File: src/rtl/sc_pointscheduler_pkg.sv
// Shared definitions for the point scheduler: FSM encodings and sizing helpers.
package sc_pointscheduler_pkg;

  typedef enum logic [1:0] {
    ST_IDLE  = 2'd0,
    ST_ISSUE = 2'd1,
    ST_GAP   = 2'd2
  } sched_state_e;

  // Width of a requester index / round-robin pointer for n requesters.
  function automatic int unsigned ptr_width(input int unsigned n);
    return (n <= 2) ? 1 : $clog2(n);
  endfunction

  // Saturation value of a w-bit pending counter.
  function automatic int unsigned pend_sat(input int unsigned w);
    return (1 << w) - 1;
  endfunction

endpackage

File: src/rtl/sc_rr_arbiter.sv
// Combinational round-robin pick among NREQ nonzero flags.
// Search starts at ptr+1 and wraps modulo NREQ.
// Ports:
//   nonzero      in  NREQ   requester has work
//   ptr          in  PTR_W  last winner
//   win_onehot_c out NREQ   one-hot winner (0 if none)
//   win_idx_c    out PTR_W  winner index
//   win_valid_c  out 1      some requester selected
import sc_pointscheduler_pkg::*;

module sc_rr_arbiter #(
  parameter int unsigned NREQ  = 4,
  parameter int unsigned PTR_W = 2
) (
  input  logic [NREQ-1:0]  nonzero,
  input  logic [PTR_W-1:0] ptr,
  output logic [NREQ-1:0]  win_onehot_c,
  output logic [PTR_W-1:0] win_idx_c,
  output logic             win_valid_c
);

  logic [PTR_W-1:0] idx;

  // First nonzero flag after the pointer wins.
  always_comb begin
    win_onehot_c = '0;
    win_idx_c    = '0;
    win_valid_c  = 1'b0;
    idx          = '0;
    for (int unsigned k = 1; k <= NREQ; k++) begin
      idx = PTR_W'((32'(ptr) + k) % NREQ);
      if (!win_valid_c && nonzero[idx]) begin
        win_valid_c       = 1'b1;
        win_idx_c         = idx;
        win_onehot_c[idx] = 1'b1;
      end
    end
  end

endmodule

File: src/rtl/sc_pointscheduler.sv
// Round-robin scheduler that queues one-cycle point events per requester and
// feeds the shared point counter one active-low upcount pulse per point,
// with a one-cycle gap between pulses.
// Optional feature macro: SC_POINTSCHEDULER_LIMIT_EN (adds count/done ports and
// stops issuing once the counter reaches POINT_LIMIT).
// Ports:
//   SC_POINTSCHEDULER_CLOCK_50        in   clock, rising edge
//   SC_POINTSCHEDULER_RESET_InLow     in   async active-low reset
//   SC_POINTSCHEDULER_req_InBUS       in   per-requester point pulse
//   SC_POINTSCHEDULER_enable_InHigh   in   issuing allowed
//   SC_POINTSCHEDULER_upcount_OutLow  out  low one cycle per point
//   SC_POINTSCHEDULER_grant_OutBUS    out  one-hot owner of current pulse
//   SC_POINTSCHEDULER_busy_OutHigh    out  work outstanding
//   SC_POINTSCHEDULER_overflow_OutBUS out  sticky per-requester drop flag
//   SC_POINTSCHEDULER_count_InBUS     in   counter value (limit build only)
//   SC_POINTSCHEDULER_done_OutHigh    out  limit reached (limit build only)
import sc_pointscheduler_pkg::*;

module sc_pointscheduler #(
  parameter int unsigned NREQ        = 4,
  parameter int unsigned PEND_W      = 3,
  parameter int unsigned DATAWIDTH   = 8,
  parameter int unsigned POINT_LIMIT = 10
) (
  input  logic            SC_POINTSCHEDULER_CLOCK_50,
  input  logic            SC_POINTSCHEDULER_RESET_InLow,
  input  logic [NREQ-1:0] SC_POINTSCHEDULER_req_InBUS,
  input  logic            SC_POINTSCHEDULER_enable_InHigh,
  output logic            SC_POINTSCHEDULER_upcount_OutLow,
  output logic [NREQ-1:0] SC_POINTSCHEDULER_grant_OutBUS,
  output logic            SC_POINTSCHEDULER_busy_OutHigh,
  output logic [NREQ-1:0] SC_POINTSCHEDULER_overflow_OutBUS
`ifdef SC_POINTSCHEDULER_LIMIT_EN
  ,
  input  logic [DATAWIDTH-1:0] SC_POINTSCHEDULER_count_InBUS,
  output logic                 SC_POINTSCHEDULER_done_OutHigh
`endif
);

  localparam int unsigned PTR_W = ptr_width(NREQ);
  localparam logic [PEND_W-1:0] PEND_MAX = PEND_W'(pend_sat(PEND_W));

  // Reject unsupported configurations at elaboration.
  if (NREQ < 2 || NREQ > 8 || POINT_LIMIT >= (1 << DATAWIDTH)) begin : g_bad_cfg
    $error("sc_pointscheduler: unsupported parameter set");
  end

  sched_state_e      state_q, state_d;
  logic [PEND_W-1:0] pend_q [NREQ];
  logic [PEND_W-1:0] pend_d [NREQ];
  logic [PTR_W-1:0]  ptr_q, ptr_d;
  logic [PTR_W-1:0]  win_idx_q, win_idx_d;
  logic [NREQ-1:0]   grant_d, overflow_d, granted_c, nonzero_c;
  logic              upcount_d, busy_d, limit_hit_c, can_issue_c;
  logic [NREQ-1:0]   arb_onehot_c;
  logic [PTR_W-1:0]  arb_idx_c;
  logic              arb_valid_c;

  // Limit gating: only present in the limit build.
`ifdef SC_POINTSCHEDULER_LIMIT_EN
  assign limit_hit_c = (SC_POINTSCHEDULER_count_InBUS >= DATAWIDTH'(POINT_LIMIT));

  always_ff @(posedge SC_POINTSCHEDULER_CLOCK_50 or negedge SC_POINTSCHEDULER_RESET_InLow) begin
    if (!SC_POINTSCHEDULER_RESET_InLow) SC_POINTSCHEDULER_done_OutHigh <= 1'b0;
    else                                SC_POINTSCHEDULER_done_OutHigh <= limit_hit_c;
  end
`else
  assign limit_hit_c = 1'b0;
`endif

  always_comb begin
    for (int i = 0; i < NREQ; i++) nonzero_c[i] = (pend_q[i] != '0);
  end

  sc_rr_arbiter #(.NREQ(NREQ), .PTR_W(PTR_W)) u_arb (
    .nonzero      (nonzero_c),
    .ptr          (ptr_q),
    .win_onehot_c (arb_onehot_c),
    .win_idx_c    (arb_idx_c),
    .win_valid_c  (arb_valid_c)
  );

  assign can_issue_c = SC_POINTSCHEDULER_enable_InHigh && arb_valid_c && !limit_hit_c;
  // The grant register holds the winner for the whole ISSUE cycle.
  assign granted_c = (state_q == ST_ISSUE) ? SC_POINTSCHEDULER_grant_OutBUS : '0;

  // Next-state, pending counters and registered-output values.
  always_comb begin
    state_d    = state_q;
    ptr_d      = ptr_q;
    win_idx_d  = win_idx_q;
    grant_d    = '0;
    upcount_d  = 1'b1;
    overflow_d = SC_POINTSCHEDULER_overflow_OutBUS;
    pend_d     = pend_q;
    busy_d     = 1'b0;

    case (state_q)
      ST_IDLE, ST_GAP: begin
        if (can_issue_c) begin
          state_d   = ST_ISSUE;
          win_idx_d = arb_idx_c;
          grant_d   = arb_onehot_c;
          upcount_d = 1'b0;
        end else begin
          state_d = ST_IDLE;
        end
      end
      ST_ISSUE: begin
        state_d = ST_GAP;
        ptr_d   = win_idx_q;
      end
      default: state_d = ST_IDLE;
    endcase

    // Request and grant in the same cycle cancel out.
    for (int i = 0; i < NREQ; i++) begin
      case ({SC_POINTSCHEDULER_req_InBUS[i], granted_c[i]})
        2'b10: begin
          if (pend_q[i] == PEND_MAX) overflow_d[i] = 1'b1;
          else                       pend_d[i] = pend_q[i] + PEND_W'(1);
        end
        2'b01:   pend_d[i] = pend_q[i] - PEND_W'(1);
        default: pend_d[i] = pend_q[i];
      endcase
    end

    busy_d = (state_d != ST_IDLE);
    for (int i = 0; i < NREQ; i++) busy_d = busy_d | (pend_d[i] != '0);
  end

  always_ff @(posedge SC_POINTSCHEDULER_CLOCK_50 or negedge SC_POINTSCHEDULER_RESET_InLow) begin
    if (!SC_POINTSCHEDULER_RESET_InLow) begin
      state_q                           <= ST_IDLE;
      ptr_q                             <= PTR_W'(NREQ - 1);
      win_idx_q                         <= '0;
      SC_POINTSCHEDULER_upcount_OutLow  <= 1'b1;
      SC_POINTSCHEDULER_grant_OutBUS    <= '0;
      SC_POINTSCHEDULER_busy_OutHigh    <= 1'b0;
      SC_POINTSCHEDULER_overflow_OutBUS <= '0;
      for (int i = 0; i < NREQ; i++) pend_q[i] <= '0;
    end else begin
      state_q                           <= state_d;
      ptr_q                             <= ptr_d;
      win_idx_q                         <= win_idx_d;
      SC_POINTSCHEDULER_upcount_OutLow  <= upcount_d;
      SC_POINTSCHEDULER_grant_OutBUS    <= grant_d;
      SC_POINTSCHEDULER_busy_OutHigh    <= busy_d;
      SC_POINTSCHEDULER_overflow_OutBUS <= overflow_d;
      for (int i = 0; i < NREQ; i++) pend_q[i] <= pend_d[i];
    end
  end

endmodule
File: config.mk
export PLATFORM = asap7
export DESIGN_NAME = sc_pointscheduler
export DESIGN_NICKNAME = d
export VERILOG_FILES = /design/src/rtl/sc_pointscheduler_pkg.sv /design/src/rtl/sc_rr_arbiter.sv /design/src/rtl/sc_pointscheduler.sv
export SDC_FILE = /design/constraint.sdc
export NUM_CORES = 1
export LEC_CHECK = 0
export BUFFER_PORTS_ARGS = -buffer_cell BUFx2_ASAP7_75t_R
export CAP_MARGIN = 20
export CORE_MARGIN = 1
export CORE_UTILIZATION = 60
export CORNER = BC
export CTS_CLUSTER_DIAMETER = 20
export DETAILED_ROUTE_END_ITERATION = 16
export HOLD_SLACK_MARGIN = 15.0
export PLACE_DENSITY = 0.93
export SLEW_MARGIN = 10
export SYNTH_ARGS = -nofsm -noshare
export SYNTH_HDL_FRONTEND = slang
export SYNTH_SLANG_ARGS = --single-unit
File: constraint.sdc
# times in ps, capacitances in fF
create_clock -name SC_POINTSCHEDULER_CLOCK_50 -period 631 [get_ports SC_POINTSCHEDULER_CLOCK_50]
set_input_delay 31.55 -clock SC_POINTSCHEDULER_CLOCK_50 [delete_from_list [all_inputs] [get_ports SC_POINTSCHEDULER_CLOCK_50]]
set_output_delay 31.55 -clock SC_POINTSCHEDULER_CLOCK_50 [all_outputs]
set_load 2 [all_outputs]
## After elaboration in Yosys (flattened, before gate mapping)

Cells that the tools add are included.

- Input bits: 7
- Register bits after elaboration: 28
- Output and inout bits: 10
- Word-level logic and storage cells: 125

- Bitwise logic cells: 7
- Reductions and logical operators: 27
- Muxes and demuxes: 43
- Add/sub/neg operators: 12
- Equality and inequality tests: 14
- $lt $le $gt $ge: 8

Operator list:

| kind | number |
|---|---|
| 4-bit two-way mux | 7 |
| 3-bit case mux with 2 select lines | 4 |
| 3-bit nonzero test | 8 |
| 1-bit two-way mux | 15 |
| 3-bit by 1-bit adder with 3-bit output (second input constant) | 4 |
| 3-bit equality test (second input constant) | 4 |
| 2-bit by 3-bit less-than comparator with 1-bit output (second input constant) | 4 |
| 3-bit two-way mux | 4 |
| 4-bit bitwise OR | 3 |
| 3-bit by 1-bit subtractor with 3-bit output (second input constant) | 4 |
| 2-bit by 1-bit equality test with 1-bit output (second input constant) | 5 |
| 2-bit equality test (second input constant) | 5 |
| 2-bit AND reduction | 5 |
| 1-bit binary-select mux with 2-bit select | 4 |
| 1-bit demux with 2-bit select | 4 |
| 2-bit by 1-bit >= comparator with 1-bit output (second input constant) | 4 |
| 1-bit logical AND | 8 |
| 2-bit two-way mux | 4 |
| 2-bit by 1-bit adder with 2-bit output (second input constant) | 2 |
| 2-bit adder (second input constant) | 2 |
| 1-bit bitwise OR | 4 |
| 2-bit case mux with 2 select lines | 1 |
| 1-bit zero test | 3 |
| 2-bit zero test | 1 |
| other kinds (2) | 2 |

## Depth between registers and ports, before layout

Gate-level depths: netlist of run 1.

- Word-level depth: 21
- Depth in mapped cells: 9
- Depth with buffers taken out: 7

## By module

Synthesis of run 1 repeated with hierarchy kept, for this count alone.

- Cells, all modules: 209
- Area, all modules: 27.483 um^2

By module, submodules not included:

| module | seq. area each (um^2) | cells each | area an instance (um^2) | times used |
|---|---|---|---|---|
| sc_pointscheduler | 10.614 | 175 | 24.057 | 1 |
| sc_rr_arbiter | 0.000 | 34 | 3.426 | 1 |

## Least setup slack after synthesis of run 1

No wires, ideal clock.

- Path type: reg2reg
- Start: register state_q[0]
- End: register SC_POINTSCHEDULER_busy_OutHigh
- Buffers on the path: 1
- Slack: 403.8 ps
- Library setup time: 6.3 ps
- Data required time: 624.7 ps
- Period minus slack after synthesis: 227.2 ps
- Stages on the path, launching flop included: 8
- Arrival: 220.8 ps
- Cells stage by stage: DFFASRHQNx1 > INVx3 > AND3x2 > OR4x2 > OA211x2 > BUFx6f > OR4x1 > OR5x1

RTL lines:

| item | line | source |
|---|---|---|
| from (decl) | sc_pointscheduler.sv:48 | `sched_state_e state_q, state_d;` |
| from (signal assigned) | sc_pointscheduler.sv:143 | `state_q <= state_d;` |
| to (signal assigned) | sc_pointscheduler.sv:148 | `SC_POINTSCHEDULER_busy_OutHigh <= busy_d;` |
| to (decl) | sc_pointscheduler.sv:31 | `output logic SC_POINTSCHEDULER_busy_OutHigh,` |

==> run_results.csv, run 1 <==
group,metric,value,unit
floorplan,num_rows,24,
clocking,clock_latency,39,ps
yosys,seq_area_frac_synth,39.67,%
detailed_routing,via_per_inst,6.645,
finish,stdcell_count,296,
critical_path,reg2reg_depth,6,
global_routing,grt_pass1_wl,768,µm
timing,rsz0062_at_grt,"false",
floorplan,io-pin-count,17,
yosys,yosys_register_bits,28,
timing,period_needed,229.8,ps
job,cap_violations,0,
critical_path,worstPathCellList,"INVx3, AND3x1, XNOR2x2, AO22x2, OR4x1, OR5x1",
timing,max_freq,4.352,GHz
critical_path,crit_path_max_fanout,7,
detailed_routing,drt_wl_total,452,µm
floorplan,fp.dieW,8.677,µm
status,status,"finished, final reports clean",
timing,hold_viol,0,
yosys,postSynthAreaPerCell,0.1318,µm²
critical_path,cp-end-kind,"flop",
finish,multiInputGateArea,13.53,µm²
power_and_ir_drop,p_per_area,4858,nW/µm²
clocking,cts_buffer_depth,2,
floorplan,coreArea,43.04,µm²
critical_path,max_stage_delay,68,ps
place,dp_cells,282,
timing,slew_headroom,75.47,%
timing,period_share,36.42,%
detailed_routing,drt-initial-drc-count,37,
finish,syn2layout_area_growth,13.95,%
detailed_routing,vias,1967,
detailed_routing,wl_per_cell,1.527,µm
global_routing,grt_usage,7.778,%
place,placed_cell_area,29.47,µm²
critical_path,rrSetupSlack,401,ps
critical_path,arrival,269,ps
critical_path,crit_family,"simple AND/OR/NAND/NOR gates",
clocking,clk_pin_slew_worst_paths,36,ps
yosys,synth_area,26.75,µm²
finish,fin_area,30.49,µm²
floorplan,design.die.area,75.29,µm²
critical_path,cp.required,670,ps
yosys,synth_cell_types,36,
critical_path,crit_path_start_kind,"flop",
detailed_routing,ant_nets,0,
power_and_ir_drop,peakVddDrop,1299,µV
floorplan,start_util,62.16,%
critical_path,crit_start,"state_q[0]",
timing,finClkSkew,4.571,ps
yosys,synthCells,203,
critical_path,crit-reg2reg-capture,"SC_POINTSCHEDULER_busy_OutHigh",
timing,setup_violations,0,
clocking,cts_sinks,28,
clocking,cts-root-buf,"BUFx2",
yosys,synth_warnings,1,
timing,setup-tns-final,0,ps
min_path,min_path_cells,3,
min_path,holdCritPathClass,"in -> reg",
critical_path,worst-path-buf-inv,1,
finish,fin_nets,256,
min_path,hp-start,"SC_POINTSCHEDULER_req_InBUS[1]",
timing,worstMarginPinSlew,78.48,ps
floorplan,die_y,8.677,µm
finish,ff_latch_area,10.61,µm²
timing,hold-worst-slack,15.12,ps
detailed_routing,drt-pass1-iter-count,3,
power_and_ir_drop,power.total,148.1,µW
power_and_ir_drop,p_leak,0.01649,µW
critical_path,worst_path_max_delay_cell,"DFFASRHQNx1",
detailed_routing,drc,0,
critical_path,r2r-start,"state_q[0]",
critical_path,worstSetupPathDepth,6,
clocking,cts_tree,"built",
place,portBuffers,16,
finish,antenna_cells,0,
clocking,cts_buffers,3,
place,gp_congestion,0.4962,
critical_path,path_class,"reg -> reg",
finish,nFillCells,246,
global_routing,grt-ovfl-total,0,
min_path,hold-path-endpoint,"pend_q[7]",
place,dp_hpwl,347.4,µm
global_routing,grt_pass1_vias,1770,
clocking,htree_levels,1,
clocking,postCtsSetupBuffers,0,
finish,drive_gt1_share,28.23,%
timing,drv_slew,0,
global_routing,grt_max_degree,24,
-- synth_stat cells --
master | n | area share [%]
INVx1 | 31 | 5.1
DFFASRHQNx1 | 28 | 40
AO21x1 | 16 | 5.2
NAND2x1 | 16 | 5.2
AND3x1 | 14 | 4.6
BUFx2 | 9 | 2.5
AND2x2 | 7 | 2.3
AOI21x1 | 7 | 3.1
OA211x2 | 7 | 3.1
OA21x2 | 7 | 2.7
NOR2x1 | 6 | 2.0
OAI21x1 | 6 | 2.6
OR3x1 | 6 | 2.0
AO32x1 | 4 | 1.7
OR2x2 | 4 | 1.3
OR4x1 | 4 | 1.5
AO221x1 | 3 | 1.6
OR5x1 | 3 | 1.3
XNOR2x2 | 3 | 1.8
AND4x1 | 2 | 0.76
AO22x1 | 2 | 0.98
BUFx6f | 2 | 1.1
OR3x4 | 2 | 0.98
OR4x2 | 2 | 0.87
AND3x2 | 1 | 0.38
AND4x2 | 1 | 0.44
AO222x2 | 1 | 0.65
AO22x2 | 1 | 0.54
AO31x2 | 1 | 0.87
AOI221x1 | 1 | 0.76
BUFx3 | 1 | 0.33
INVx3 | 1 | 0.27
INVx5 | 1 | 0.38
OA31x2 | 1 | 0.82
OAI22x1 | 1 | 0.54
TIEHIx1 | 1 | 0.16
-- worst reg2reg max path, stage by stage, from the launching register on --
cell,delay [ps]
DFFASRHQNx1,68
INVx3,20
AND3x1,38
XNOR2x2,30
AO22x2,19
OR4x1,22
OR5x1,32
-- state kept, by name, summed over array words and instances, names as in the netlist --
name                               cells
SC_POINTSCHEDULER_busy_OutHigh         1
SC_POINTSCHEDULER_grant_OutBUS         4
SC_POINTSCHEDULER_upcount_OutLow       1
state_q                                2
SC_POINTSCHEDULER_overflow_OutBUS      4
pend_q                                12
ptr_q                                  2
win_idx_q                              2
-- through the flow --
step	util, %	worst slack (ps)
after global routing	70.83	398.6
final	70.83	401.2
after CTS	70.83	403.1
after floorplan	-	403.8
after global placement	68.46	407.3
after detailed placement	68.46	404.7
-- worst max path at each step --
stage / end / slack (ps)
2_1_floorplan: SC_POINTSCHEDULER_busy_OutHigh / 404
3_3_place_gp: SC_POINTSCHEDULER_busy_OutHigh / 407
3_5_place_dp: SC_POINTSCHEDULER_busy_OutHigh / 405
4_1_cts: SC_POINTSCHEDULER_busy_OutHigh / 403
5_1_grt: SC_POINTSCHEDULER_busy_OutHigh / 399
6_report: SC_POINTSCHEDULER_busy_OutHigh / 401
-- cells by family (layout without fill, tap and decap cells) --
kind of cell | count (synthesis) | count (layout) | share of synthesized area, %
AOI/OAI and AO/OA | 58 | 58 | 25.18
buffers and inverters | 45 | 63 | 9.591
other | 1 | 28 | 0.1635
and+or+nand+nor | 68 | 68 | 23.60
DFF | 28 | 28 | 39.67
xor gates and xnor gates | 3 | 3 | 1.798
-- cells in the final DEF (no fill, tap or decap), drive strengths merged, types with 3 or more instances in the layout --
master	count
INV	34
BUF	29
DFFASRHQN	28
TIEHI	28
NAND2	16
AO21	16
AND3	15
OR3	8
AOI21	7
AND2	7
OA211	7
OA21	7
NOR2	6
OAI21	6
OR4	6
OR2	4
AO32	4
XNOR2	3
OR5	3
AO221	3
AND4	3
AO22	3
-- report_power, final --
part	switching, µW	internal [µW]
combinational	22.8	23.2
clock	20.4	7.52
sequential	10.3	63.8
total	53.6	94.5
-- cell type report --
cell class                      instances  area share (%)
Sequential cell                        28           34.82
Timing Repair Buffer                   26           6.217
Tie cell                               28           4.017
Tap cell                               48           4.591
Clock inverter                          1          0.2391
Clock buffer                            3          0.7174
Inverter                               33           5.022
Multi-Input combinational cell        129           44.38
-- what timing repair did --
item                      4_1_cts  5_1_grt
hold endpoints to repair       30        0
gates resized for setup         0        0
hold buffers                   10        0
-- per-layer routing --
metal  GRT usage (%)  wire (µm)  vias to the layer above  share of wire, %
M3             15.85        235                      131                52
M5             2.489         14                        0               3.1
M4             1.405         45                       16                10
M6                 0          0                        0                 0
M1                 -          -                      764                 -
M7                 0          0                        -                 0
M2             18.12        156                     1056                35
No activity file was read; power rests on OpenSTA's default activity.
==> run 2: changes to the inputs <==
- CORE_UTILIZATION: 60 -> 54
- PLACE_DENSITY: 0.93 -> 0.89
- clock period: 631 -> 190 ps (I/O delays scaled with it)
==> run_results.csv, run 2 (synthesis results as in run 1) <==
group,metric,value,unit
status,status,"finished with violations",
status,violations,"negative setup slack",
finish,largest_register_ffs,12,
timing,worst_slack,-17.38,ps
power_and_ir_drop,p_leak,0.02138,µW
detailed_routing,drt-pass1-iter-count,4,
clocking,cts_buffers,3,
critical_path,cp-end-kind,"flop",
global_routing,grt_pass1_wl,905,µm
floorplan,design.die.area,81.69,µm²
finish,drive_gt1_share,40.60,%
critical_path,cpMostUsedCell,"OR5x1",
place,placed_cell_area,32.75,µm²
min_path,holdCritPathClass,"in -> reg",
finish,syn2layout_area_growth,31.23,%
timing,finClkSkew,4.672,ps
timing,drv_slew,0,
finish,fin_area,35.11,µm²
clocking,clock_latency,39,ps
power_and_ir_drop,peakVddDrop,4910,µV
finish,top_regs,"pend_q: 12 flops, SC_POINTSCHEDULER_grant_OutBUS: 4 flops, SC_POINTSCHEDULER_overflow_OutBUS: 4 flops",
floorplan,coreArea,47.02,µm²
detailed_routing,drt_wl_total,542,µm
place,gp_congestion,0.5451,
floorplan,num_rows,25,
timing,period_needed,207.4,ps
min_path,min_path_cells,5,
timing,max_freq,4.822,GHz
clocking,clk_pin_slew_worst_paths,37,ps
critical_path,worstPathCellList,"BUFx3, OR5x1, OR2x2, OA211x2, OR4x1, OR5x1",
clocking,cts_buffer_depth,2,
critical_path,reg2reg_depth,6,
clocking,cts-root-buf,"BUFx2",
floorplan,fp.dieW,9.038,µm
timing,rsz0062_at_grt,"true",
finish,stdcell_count,348,
detailed_routing,vias,2278,
global_routing,grt_use_m3,19.06,%
timing,setup_violations,2,
detailed_routing,wl_per_cell,1.557,µm
critical_path,crit_path_start_kind,"flop",
timing,hold-worst-slack,16.39,ps
finish,final_common_cell,"BUFx3",
detailed_routing,ant_nets,0,
clocking,cts_tree,"built",
finish,antenna_cells,0,
global_routing,grt_usage,8.823,%
global_routing,busiest_layer,"M2",
timing,worstMarginPinSlew,96.04,ps
detailed_routing,via_per_inst,6.546,
detailed_routing,drt-initial-drc-count,29,
global_routing,grt-ovfl-total,0,
clocking,cts_sinks,28,
global_routing,grt_pass1_vias,2059,
critical_path,crit_path_max_fanout,3,
floorplan,die_y,9.038,µm
global_routing,grt_use_m4,1.302,%
finish,fin_nets,306,
place,pre_cts_ws,-16.41,ps
critical_path,worst_path_max_delay_cell,"DFFASRHQNx1",
critical_path,max_stage_delay,56,ps
power_and_ir_drop,power.total,535.5,µW
clocking,htree_levels,1,
floorplan,start_util,56.90,%
finish,mostFrequentLayoutCells,"BUFx3 (41), BUFx2 (36), INVx1 (31), DFFASRHQNx1 (28), TIEHIx1 (28)",
global_routing,grt_max_degree,29,
critical_path,rrSetupSlack,-17,ps
floorplan,io-pin-count,17,
power_and_ir_drop,p_per_area,15250,nW/µm²
critical_path,arrival,245,ps
finish,top_register,"pend_q",
critical_path,path_class,"reg -> reg",
job,cap_violations,0,
global_routing,use_m2,19.46,%
place,dp_cells,319,
place,portBuffers,16,
place,dp_hpwl,409.1,µm
critical_path,cp.required,228,ps
timing,hold_viol,0,
timing,slew_headroom,69.99,%
timing,period_share,109.1,%
detailed_routing,drc,0,
-- run 2: cell types whose count changed in the layout (fill, tap and decap cells not counted) --
cell and change:
AND2x2 -1, AND3x1 -1, AND2x4 +1, BUFx3 +41
BUFx2 +7, AND3x4 +1, BUFx6f +2
-- run 2: metal layers --
layer / vias to the layer above / routed length [µm]
M1: 864 / -
M2: 1236 / 187
M3: 159 / 288
M4: 19 / 50
M5: 0 / 16
M6: 0 / 0
M7: - / 0
-- run 2: final timing paths --
path                                                        end                                  from
hold reg to reg            SC_POINTSCHEDULER_overflow_OutBUS[2]  SC_POINTSCHEDULER_overflow_OutBUS[2]
min in group asynchronous  SC_POINTSCHEDULER_overflow_OutBUS[3]         SC_POINTSCHEDULER_RESET_InLow
hold / removal                                        pend_q[6]        SC_POINTSCHEDULER_req_InBUS[1]
setup reg to reg                 SC_POINTSCHEDULER_busy_OutHigh                            state_q[0]
setup / recovery                 SC_POINTSCHEDULER_busy_OutHigh                            state_q[0]
max in group asynchronous                              ptr_q[0]         SC_POINTSCHEDULER_RESET_InLow
-- run 2: repair_timing --
item	4_1_cts	5_1_grt
resized for setup	1	1
endpoints found under the hold margin	48	0
pin swaps	2	1
setup buffers	2	6
endpoints found under the setup margin	2	7
hold buffers	17	0
-- run 2: critical path: cells and delay by family, from the launching register on --
| kind | cells | cell delay, ps |
|---|---|---|
| and+or+nand+nor | 4 | 103 |
| DFF | 1 | 56 |
| buffers and inverters | 1 | 20 |
| AOI/OAI and AO/OA | 1 | 27 |
-- run 2: report_power, final --
part           leakage (µW)  internal, µW  switching, µW
combinational        0.0178           108           95.6
sequential          0.00344           212           25.3
clock              0.000179          25.0           69.6
total                0.0214           345            190
-- run 2: area by class of cell --
cell class,count,area (µm²)
multi-input combinational,129,13.71
fill,209,11.91
sequential,28,10.61
timing repair buffer,76,6.284
inverter,33,1.531
tap,50,1.458
tie,28,1.225
clock buffer,3,0.2187
clock inverter,1,0.07290
-- run 2: through the flow --
stage	TNS [ps]	utilization (%)
6_report	-22.76	74.67
5_1_grt	-29.47	74.67
4_1_cts	-21.86	73.52
3_5_place_dp	-16.41	69.64
3_3_place_gp	-14.57	69.64
2_1_floorplan	-30.63	-
==> run 3: changes to the inputs <==
- CORE_ASPECT_RATIO: unset -> 1.25
- PLACE_DENSITY: 0.89 -> unset
- PLACE_DENSITY_LB_ADDON: unset -> 0.12
==> run_results.csv, run 3 (synthesis results as in run 1) <==
group,metric,value,unit
detailed_routing,ant_nets,0,
floorplan,die_y,9.869,µm
finish,fin_nets,302,
timing,setup_violations,1,
timing,hold-worst-slack,15.66,ps
finish,syn2layout_area_growth,30.57,%
status,violations,"negative setup slack",
critical_path,max_stage_delay,58,ps
place,placed_cell_area,32.83,µm²
timing,rsz0062_at_grt,"true",
floorplan,coreArea,47.36,µm²
finish,multiInputGateArea,13.65,µm²
finish,antenna_cells,0,
floorplan,fp.dieW,8.295,µm
finish,utilization,73.77,%
critical_path,path_class,"reg -> reg",
finish,top_regs,"pend_q: 12 flops, SC_POINTSCHEDULER_grant_OutBUS: 4 flops, SC_POINTSCHEDULER_overflow_OutBUS: 4 flops",
finish,fin_area,34.93,µm²
timing,hold_viol,0,
critical_path,rrSetupSlack,-17,ps
floorplan,start_util,56.50,%
power_and_ir_drop,p_int,360.6,µW
floorplan,io-pin-count,17,
power_and_ir_drop,power_frac_clock,20.5,%
timing,drv_slew,0,
critical_path,arrival,247,ps
clocking,cts_tree,"built",
place,dp_hpwl,407.6,µm
place,portBuffers,16,
power_and_ir_drop,seq_power_share,43.0,%
global_routing,grt_usage,8.360,%
critical_path,cpMostUsedCell,"OR5x1",
finish,final_common_cell,"BUFx3",
power_and_ir_drop,p_leak,0.02100,µW
min_path,hold-path-endpoint,"pend_q[10]",
detailed_routing,via_per_inst,6.334,
finish,ff_latch_area,10.61,µm²
critical_path,cp.required,229,ps
clocking,clk_pin_slew_worst_paths,34,ps
power_and_ir_drop,p_per_area,15640,nW/µm²
min_path,hp-start,"SC_POINTSCHEDULER_req_InBUS[0]",
detailed_routing,drc,0,
critical_path,reg2reg_depth,6,
place,gp_congestion,0.5064,
critical_path,crit_start,"state_q[0]",
min_path,holdCritPathClass,"in -> reg",
critical_path,worstSetupPathDepth,6,
timing,max_freq,4.823,GHz
power_and_ir_drop,power.total,546.3,µW
critical_path,crit_family,"simple AND/OR/NAND/NOR gates",
detailed_routing,vias,2217,
detailed_routing,wl_per_cell,1.494,µm
timing,period_share,109.1,%
critical_path,crit_path_max_fanout,4,
finish,drive_gt1_share,40.14,%
global_routing,grt_pass1_wl,889,µm
timing,finClkSkew,3.623,ps
floorplan,num_rows,28,
min_path,min_path_cells,5,
global_routing,grt_pass1_vias,2049,
power_and_ir_drop,p_sw_share,33.99,%
critical_path,crit_path_start_kind,"flop",
clocking,cts-root-buf,"BUFx2",
power_and_ir_drop,switchingPower,185.7,µW
clocking,clock_latency,38,ps
clocking,cts_buffer_depth,2,
floorplan,design.die.area,81.86,µm²
timing,worst_slack,-17.35,ps
finish,nFillCells,288,
finish,top_register,"pend_q",
clocking,cts_sinks,28,
status,status,"finished with violations",
global_routing,grt-ovfl-total,0,
power_and_ir_drop,peakVddDrop,3758,µV
clocking,cts_buffers,3,
timing,slew_headroom,69.19,%
detailed_routing,drt_wl_total,523,µm
critical_path,worst_path_max_delay_cell,"DFFASRHQNx1",
critical_path,r2r-start,"state_q[0]",
finish,largest_register_ffs,12,
timing,worstMarginPinSlew,98.60,ps
timing,period_needed,207.3,ps
finish,mostFrequentLayoutCells,"BUFx3 (38), BUFx2 (36), INVx1 (30), DFFASRHQNx1 (28), TIEHIx1 (28)",
global_routing,grt_max_degree,29,
critical_path,worst-path-buf-inv,1,
detailed_routing,drt-initial-drc-count,35,
detailed_routing,drt-pass1-iter-count,4,
job,cap_violations,0,
critical_path,crit-reg2reg-capture,"SC_POINTSCHEDULER_busy_OutHigh",
critical_path,cp-end-kind,"flop",
clocking,htree_levels,1,
critical_path,worstPathCellList,"BUFx3, OR5x1, OR2x2, OA211x2, OR4x1, OR5x1",
power_and_ir_drop,p_comb_share,36.4,%
-- run 3: changes by cell type in the layout (fill, tap and decap cells not counted), sizes merged --
cell / change
BUF: -3
INV: -1
-- run 3: final cells by class --
cell class              count  area share [%]
flip-flops and latches     28           30.38
repair buffers             72           16.82
tie cells                  28           3.506
clock buffers               4           1.127
well taps                  56           4.674
multi-input cells         129           39.07
inverters                  33           4.424
-- run 3: layer usage --
metal / vias to the layer above / wire [µm] / GRT usage, %
M7: - / 0 / 0
M6: 0 / 0 / 0
M5: 0 / 12 / 2.289
M4: 13 / 40 / 1.380
M3: 110 / 285 / 19.08
M2: 1238 / 184 / 17.50
M1: 856 / - / -
-- run 3: per-stage QoR --
stage | setup TNS (ps) | cells | setup slack, ps
after global routing | -23.07 | 350 | -23.07
after detailed placement | -15.99 | 324 | -15.99
after CTS | -17.01 | 348 | -17.01
final | -17.35 | 350 | -17.35
after floorplan | -30.63 | 230 | -30.63
after global placement | -14.62 | 324 | -14.62
-- run 3: worst max path at each step --
stage                                      to
6_report       SC_POINTSCHEDULER_busy_OutHigh
5_1_grt        SC_POINTSCHEDULER_busy_OutHigh
4_1_cts        SC_POINTSCHEDULER_busy_OutHigh
3_5_place_dp   SC_POINTSCHEDULER_busy_OutHigh
3_3_place_gp   SC_POINTSCHEDULER_busy_OutHigh
2_1_floorplan  SC_POINTSCHEDULER_busy_OutHigh
-- run 3: power groups by stage --
stage | sequential (µW) | combinational (µW) | clock, µW
2_1_floorplan | 231 | 150 | 0
3_3_place_gp | 240 | 186 | 0
3_5_place_dp | 241 | 187 | 0
4_1_cts | 235 | 198 | 113
5_1_grt | 237 | 208 | 118
6_report | 235 | 199 | 112
-- run 3: worst reg2reg max path: stages (launching register included) --
cell,delay (ps)
DFFASRHQNx1,58
BUFx3,21
OR5x1,33
OR2x2,18
OA211x2,28
OR4x1,23
OR5x1,28
-- run 3: timing repair --
item                       in CTS  in global routing
resized for setup               0                  2
setup endpoints to repair       1                  4
hold buffers                   17                  0
setup buffers                   3                  2
pin swaps                       2                  4
hold endpoints to repair       46                  0
